**config.mk**
```make
export PLATFORM = asap7
export DESIGN_NAME = local_packet_sender
export DESIGN_NICKNAME = d
export VERILOG_FILES = /design/src/rtl/local_packet_sender.sv
export SDC_FILE = /design/constraint.sdc
export NUM_CORES = 1
export LEC_CHECK = 0
export ABC_CLOCK_PERIOD_IN_PS = 240
export BUFFER_PORTS_ARGS = -buffer_cell BUFx3_ASAP7_75t_R
export CELL_PAD_IN_SITES_DETAIL_PLACEMENT = 1
export CELL_PAD_IN_SITES_GLOBAL_PLACEMENT = 1
export CORE_ASPECT_RATIO = 0.5
export CORE_UTILIZATION = 48
export CORNER = BC
export DETAILED_ROUTE_END_ITERATION = 8
export PLACE_DENSITY_LB_ADDON = 0.2
export SLEW_MARGIN = 10
export SYNTH_ARGS = -nofsm -noshare
export SYNTH_HDL_FRONTEND = slang
export SYNTH_SLANG_ARGS = --single-unit
export TNS_END_PERCENT = 100
```
**constraint.sdc**
```tcl
# times in ps, capacitances in fF
create_clock -name clock -period 240 [get_ports clock]
set_input_delay 12 -clock clock [delete_from_list [all_inputs] [get_ports clock]]
set_output_delay 12 -clock clock [all_outputs]
set_load 1 [all_outputs]
```
**src/rtl/local_packet_sender.sv**
```systemverilog
`default_nettype none
// ============================================================================
//  Module      : local_packet_sender
//  Description : Host-side packet source for a router local port. Payload
//                flits are buffered in a show-ahead FIFO; a send request
//                emits a header flit (target), a size flit (length) and then
//                the requested number of payload flits under credit flow
//                control.
//  Revision    : 1.0 - initial release
// ============================================================================
module local_packet_sender #(
    parameter int TAM_FLIT = 16,
    parameter int DEPTH    = 8,
    parameter int LEN_W    = 8
) (
    input  logic                       clock,
    input  logic                       reset,
    // host payload interface
    input  logic                       host_wr,
    input  logic [TAM_FLIT-1:0]        host_data,
    output logic                       host_full,
    output logic [$clog2(DEPTH):0]     host_count,
    // host command interface
    input  logic                       send_req,
    input  logic [TAM_FLIT-1:0]        send_target,
    input  logic [LEN_W-1:0]           send_len,
    output logic                       send_busy,
    output logic                       send_done,
    output logic                       send_err,
    // router local port
    output logic                       tx,
    output logic [TAM_FLIT-1:0]        data_out,
    input  logic                       credit_i,
    output logic                       clock_tx
);

    localparam int             AW         = $clog2(DEPTH);
    localparam logic [AW:0]    FULL_COUNT = (AW+1)'(DEPTH);

    typedef enum logic [1:0] {
        IDLE    = 2'd0,
        HEADER  = 2'd1,
        SIZE    = 2'd2,
        PAYLOAD = 2'd3
    } state_t;

    state_t                state;
    state_t                state_next;

    // payload FIFO storage and bookkeeping
    logic [TAM_FLIT-1:0]   mem [DEPTH];
    logic [AW-1:0]         wr_ptr;
    logic [AW-1:0]         rd_ptr;
    logic [AW:0]           count;

    // latched packet context
    logic [TAM_FLIT-1:0]   target_q;
    logic [LEN_W-1:0]      len_q;
    logic [LEN_W-1:0]      remaining;

    logic                  done_q;
    logic                  err_q;

    logic                  fifo_empty;
    logic                  wr_en;
    logic                  pop;
    logic                  link_fire;
    logic                  send_accept;
    logic                  send_reject;
    logic                  last_flit;

    assign fifo_empty  = (count == '0);
    assign host_full   = (count == FULL_COUNT);
    assign host_count  = count;

    // A write is taken only when there is room at the edge; a pop in the
    // same cycle does not free space for a write that sees the FIFO full.
    assign wr_en       = host_wr & ~host_full;

    assign link_fire   = tx & credit_i;
    assign pop         = (state == PAYLOAD) & link_fire;
    assign last_flit   = (remaining == LEN_W'(1));

    // Requests are only looked at in IDLE; a zero length is rejected there.
    assign send_accept = (state == IDLE) & send_req & (send_len != '0);
    assign send_reject = (state == IDLE) & send_req & (send_len == '0);

    assign send_busy   = (state != IDLE);
    assign send_done   = done_q;
    assign send_err    = err_q;

    // Forwarded clock toward the router, purely combinational.
    assign clock_tx    = clock;

    // Payload storage: no reset needed, occupancy tracking makes stale data invisible.
    always_ff @(posedge clock) begin
        if (!reset && wr_en) begin
            mem[wr_ptr] <= host_data;
        end
    end

    // FIFO pointers and occupancy; pointers wrap naturally at DEPTH.
    always_ff @(posedge clock) begin
        if (reset) begin
            wr_ptr <= '0;
            rd_ptr <= '0;
            count  <= '0;
        end else begin
            if (wr_en) begin
                wr_ptr <= wr_ptr + AW'(1);
            end
            if (pop) begin
                rd_ptr <= rd_ptr + AW'(1);
            end
            case ({wr_en, pop})
                2'b10:   count <= count + (AW+1)'(1);
                2'b01:   count <= count - (AW+1)'(1);
                default: count <= count;
            endcase
        end
    end

    // FSM state register.
    always_ff @(posedge clock) begin
        if (reset) begin
            state <= IDLE;
        end else begin
            state <= state_next;
        end
    end

    // Packet context: capture on acceptance, count down on each payload transfer.
    always_ff @(posedge clock) begin
        if (reset) begin
            target_q  <= '0;
            len_q     <= '0;
            remaining <= '0;
        end else if (send_accept) begin
            target_q  <= send_target;
            len_q     <= send_len;
            remaining <= send_len;
        end else if (pop) begin
            remaining <= remaining - LEN_W'(1);
        end
    end

    // Status pulses, each one cycle after the event that causes it.
    always_ff @(posedge clock) begin
        if (reset) begin
            done_q <= 1'b0;
            err_q  <= 1'b0;
        end else begin
            done_q <= pop & last_flit;
            err_q  <= send_reject;
        end
    end

    // Next-state and link outputs; data_out is a pure function of state so
    // it holds automatically while a flit waits for credit.
    always_comb begin
        state_next = state;
        tx         = 1'b0;
        data_out   = '0;
        case (state)
            IDLE: begin
                if (send_accept) begin
                    state_next = HEADER;
                end
            end
            HEADER: begin
                tx       = 1'b1;
                data_out = target_q;
                if (credit_i) begin
                    state_next = SIZE;
                end
            end
            SIZE: begin
                tx       = 1'b1;
                data_out = TAM_FLIT'(len_q);
                if (credit_i) begin
                    state_next = PAYLOAD;
                end
            end
            PAYLOAD: begin
                tx       = ~fifo_empty;
                data_out = mem[rd_ptr];
                if (pop && last_flit) begin
                    state_next = IDLE;
                end
            end
            default: begin
                state_next = IDLE;
            end
        endcase
    end

endmodule
`default_nettype wire

```
# Word level (Yosys, flattened, before mapping)
# Memory sizes are Yosys's and may differ from the RTL's. A register that Yosys moved wholly into a read port is not among the register bits.
# Cells that the tools add are included.
# totals
regBits	46
latchBits	0
mem_bits_rw	128
mem_bits_ro	0
in_bits	45
output_inout_bits	26
word_cells	61
memories	1
# memory_table
name	words	word_bits	read_ports	rd_clocked_by_memory_dff	write_ports	line	source
mem	8	16	1	1	1	51	logic [TAM_FLIT-1:0] mem [DEPTH];
# op_classes
add_sub_neg	5
multipliers	0
div	0
magnitude_cmp	0
n_eq_ne	11
n_shift	0
n_mux	14
bitwise_logic	9
reduce_logical	12
# op_table
op	count
$pmux W16 S3	1
$mux W8	2
$eq A8 B1 Y1 const B	1
$logic_not A8 Y1	1
$mux W2	4
$pmux W2 S4	1
$pmux W4 S2	1
$reduce_bool A8 Y1	1
$sub A8 B1 Y8 const B	1
$and A1 B1 Y1	7
$add A3 B1 Y3 const B	2
$eq A2 B2 Y1 const B	3
$mux W3	2
$ne A2 B2 Y1 const B	3
$reduce_bool A2 Y1	3
$add A4 B1 Y4 const B	1
$eq A2 B1 Y1 const B	2
$eq A4 B4 Y1 const B	1
$logic_not A4 Y1	1
$reduce_and A4 Y1	1
$sub A4 B1 Y4 const B	1
$logic_and A1 B1 Y1	2
$logic_not A2 Y1	1
$mux W1	2
5 further kinds	6

# Depth between registers and ports, before layout
# depth
depth_word	8
depth_mapped	10
mapped_depth_nobuf	8

==> impl_metrics.toml <==
[status]
run_status = "finished with violations"
failing_checks = "setup timing"

[worst_setup_path]
cp_data_arrival_time_ps = 257
path_class = "flip-flop to output pin"
setup.worst_path.end_class = "output pin"
worst_setup_path_start_kind = "flip-flop"
worst-path-max-fanout = 8
crit_required_ps = 228

[power_and_ir_drop]
p_per_area_nw_per_um2 = 25700
power.static_leakage_nw = 107
comb_power_share_pct = 20.4
power.share.clock_pct = 36.0
power_switching_share_pct = 25.5
power.net_switching_w = 0.000967
power.sequential.fraction_pct = 43.6
cellInternalPower_w = 0.00283
max-vdd-ir-drop_mv = 11.0

[clock_tree]
clock_tree.htree_level_count = 4
cts_buffer_count = 17
clock_transition_at_the_register_clock_pins_on_the_worst_setup_and_hold_paths_after_cts_ps = 10
clk_latency_ps = 62
tritoncts_clock_tree = "built"
cts_root_buffer = "BUFx8_ASAP7_75t_R"
clock_path_buffers = 2

[synth]
synth_adder_area_share_pct = 0.168
synth_cell_types = 36
ys_warn_count = 1
post_synth.cell_area_avg_sq_um = 0.131
complex_gate_fraction_of_the_synthesized_area_pct = 23.1
postSynth.topFlopCell = "DFFHQNx1_ASAP7_75t_R"
synth.net_count = 976
asr_flop_ratio_synth_pct = 0
synth.ff_latch_count = 177
synthesized_area_sq_um = 121
synth-simple-area-share_pct = 25.3
netlist_top_cells_area = "DFFHQNx1_ASAP7_75t_R, NAND2x1_ASAP7_75t_R, OA211x2_ASAP7_75t_R, NOR2x1_ASAP7_75t_R, OA21x2_ASAP7_75t_R"
synth_sequential_area_ratio_pct = 42.5
synth_comb_area_leader = "simple AND/OR/NAND/NOR gates"
synthDominantAreaCellType = "DFFHQNx1_ASAP7_75t_R"
synth_largest_type_area_fraction_pct = 42.5
synthXorXnorAreaFrac_pct = 0.924
syn_inst = 930

[placed_design]
dp.final_hpwl_um = 1770
placement.io_buffers = 70
globalplace.congestion = 0.550
placement.cell_area_sq_um = 126
pre_cts_ws_ps = 22.0

[sta]
finalCritPeriodShare_pct = 112
max_clock_freq_mhz = 3710
hold_violations = 0
grt_setup_unrepaired = "true"
slew_at_the_pin_closest_to_its_max_slew_limit_ps = 97.7
timing.clock.skew_ps = 7.89
timing.max_slew.rel_slack_pct = 69.5
layout_setup_ws_ps = -29.4
final_max_slew_viol_count = 0
period_needed_ps = 269
timing.final.setup_violations = 16
worst_hold_slack_ps = 0.782

[floorplanning]
std_cell_rows = 41
floorplan.io_pins = 71
initial_core_util_pct = 48.8
fp.dieW_um = 24.5
design.die.area_sq_um = 324
coreArea_sq_um = 249
dieHeight_um = 13.2

[routing]
drt-pass1-iter-count = 4
detail_route.wl_per_cell_um = 2.56
detail_route.wirelength_um = 3110
number_of_vias_after_detailed_routing = 9295
drt-initial-drc-count = 193
drtAntennaViolNets = 0
vias_per_cell = 7.65
post-route-drc-count = 0

[global_routing]
grt_pass1_vias = 8790
wire_length_of_the_first_global_routing_pass_um = 4790
grt.overflow.total = 0
pin_count_of_the_biggest_net_entering_global_routing = 33
globalRouteTotalUtil_pct = 11.9

[cells_and_area]
flow.area_growth_from_synthesis_pct = 21.3
finish.instance_area_sq_um = 147
layout-drive-gt1-share_pct = 44.5
antenna_cells = 0
commonest_cells_after_routing_fill_and_taps_aside = "DFFHQNx1_ASAP7_75t_R, NAND2x1_ASAP7_75t_R, BUFx2_ASAP7_75t_R"
finish.net_count = 1166
nFillCells = 1741
leading_cell_type_in_the_layout_fill_and_taps_excluded = "DFFHQNx1_ASAP7_75t_R"

[worst_hold_path]
hold_path_class = "input port to flip-flop"

[flow_run]
maxCapViolations = 0
power groups by stage:
stage	sequential, W	clock (W)	combinational (W)
2_1_floorplan	0.00166	0.00000802	0.000583
3_5_place_dp	0.00168	0.0000106	0.000681
4_1_cts	0.00165	0.00137	0.000765
6_report	0.00165	0.00137	0.000772
3_3_place_gp	0.00168	0.0000106	0.000670
5_1_grt	0.00167	0.00141	0.000808
metal layers:
layer | wire length (um) | track usage, % | vias to the layer above
M1 | - | - | 3511
M5 | 64 | 2.61 | 2
M3 | 1420 | 22.4 | 507
M4 | 308 | 3.46 | 76
M6 | 1 | 0 | 0
M2 | 1320 | 29.7 | 5199
M7 | 0 | 0 | -
registers in the layout, indices dropped and copies added (netlist names), named ones only:
register,count
host_count,4
len_q,8
mem,128
rd_ptr,3
remaining,8
send_done,1
send_err,1
state,2
target_q,16
wr_ptr,3
timing repair:
item                                   CTS  global route
setup endpoints to repair               16            16
hold buffers                           134             0
resized for setup                       25             8
gates cloned                             9             1
pin swaps                               16            14
setup buffers                            4             0
endpoints found under the hold margin  166             0
logic make-up (layout without fill, tap and decap cells):
family / Yosys count / count (layout)
AND/OR/NAND/NOR: 336 / 337
XOR/XNOR: 7 / 7
adder cells (fa/ha/maj): 1 / 1
buffers and inverters: 143 / 345
flip-flops: 177 / 177
AO/OA/AOI/OAI: 266 / 266
critical path: stages (launching register included):
cell and delay (ps):
DFFHQNx2_ASAP7_75t_R 47, BUFx6f_ASAP7_75t_R 19, BUFx6f_ASAP7_75t_R 14, BUFx16f_ASAP7_75t_R 17, NAND2x1_ASAP7_75t_R 6, OA211x2_ASAP7_75t_R 27, OR3x2_ASAP7_75t_R 29, AO21x1_ASAP7_75t_R 18
BUFx3_ASAP7_75t_R 13
area by class of cell:
type	count	area, sq um	area share (%)
multi-input cells	611	60.7	41.2
flip-flops and latches	177	51.7	35.1
repair buffers	236	21.4	14.5
clock buffers	29	7.45	5.06
inverters	76	3.40	2.31
well taps	82	2.39	1.62
clock inverters	4	0.335	0.228
Yosys cell counts, types with 3 or more instances:
| master | count |
|---|---|
| OR3x1_ASAP7_75t_R | 23 |
| BUFx2_ASAP7_75t_R | 36 |
| AND3x1_ASAP7_75t_R | 16 |
| AND2x2_ASAP7_75t_R | 15 |
| AOI21x1_ASAP7_75t_R | 9 |
| OA211x2_ASAP7_75t_R | 76 |
| AO21x2_ASAP7_75t_R | 40 |
| NAND2x1_ASAP7_75t_R | 155 |
| INVx1_ASAP7_75t_R | 74 |
| NOR2x1_ASAP7_75t_R | 87 |
| DFFHQNx1_ASAP7_75t_R | 177 |
| AO21x1_ASAP7_75t_R | 63 |
| BUFx6f_ASAP7_75t_R | 17 |
| AND4x2_ASAP7_75t_R | 3 |
| OAI21x1_ASAP7_75t_R | 12 |
| OR5x1_ASAP7_75t_R | 3 |
| BUFx3_ASAP7_75t_R | 13 |
| OA21x2_ASAP7_75t_R | 55 |
| AO33x2_ASAP7_75t_R | 9 |
| OR2x2_ASAP7_75t_R | 9 |
| OR4x1_ASAP7_75t_R | 14 |
| XNOR2x2_ASAP7_75t_R | 5 |
per-stage QoR:
| step | util (%) | std cells | TNS (ps) | power (W) |
|---|---|---|---|---|
| after floorplan | - | 930 | 0 | 0.00225 |
| after global placement | 50.8 | 1036 | 0 | 0.00236 |
| after detailed placement | 50.8 | 1036 | 0 | 0.00237 |
| after CTS | 59.2 | 1215 | -441 | 0.00379 |
| after global routing | 59.3 | 1215 | -494 | 0.00388 |
| final | 59.3 | 1215 | -412 | 0.00379 |
final timing paths:
path,from,end,slack [ps],cells after the start
worst max register to register,host_count[2]$_SDFFE_PP0P_,mem[7][14]$_DFFE_PP_,6,6
worst min-delay path,host_data[2],mem[3][2]$_DFFE_PP_,0.8,4
worst min register to register,mem[7][10]$_DFFE_PP_,mem[7][10]$_DFFE_PP_,46,2
worst max-delay path,flip-flop,data_out[15],-29,8
Power figures use the tool's default switching activity.
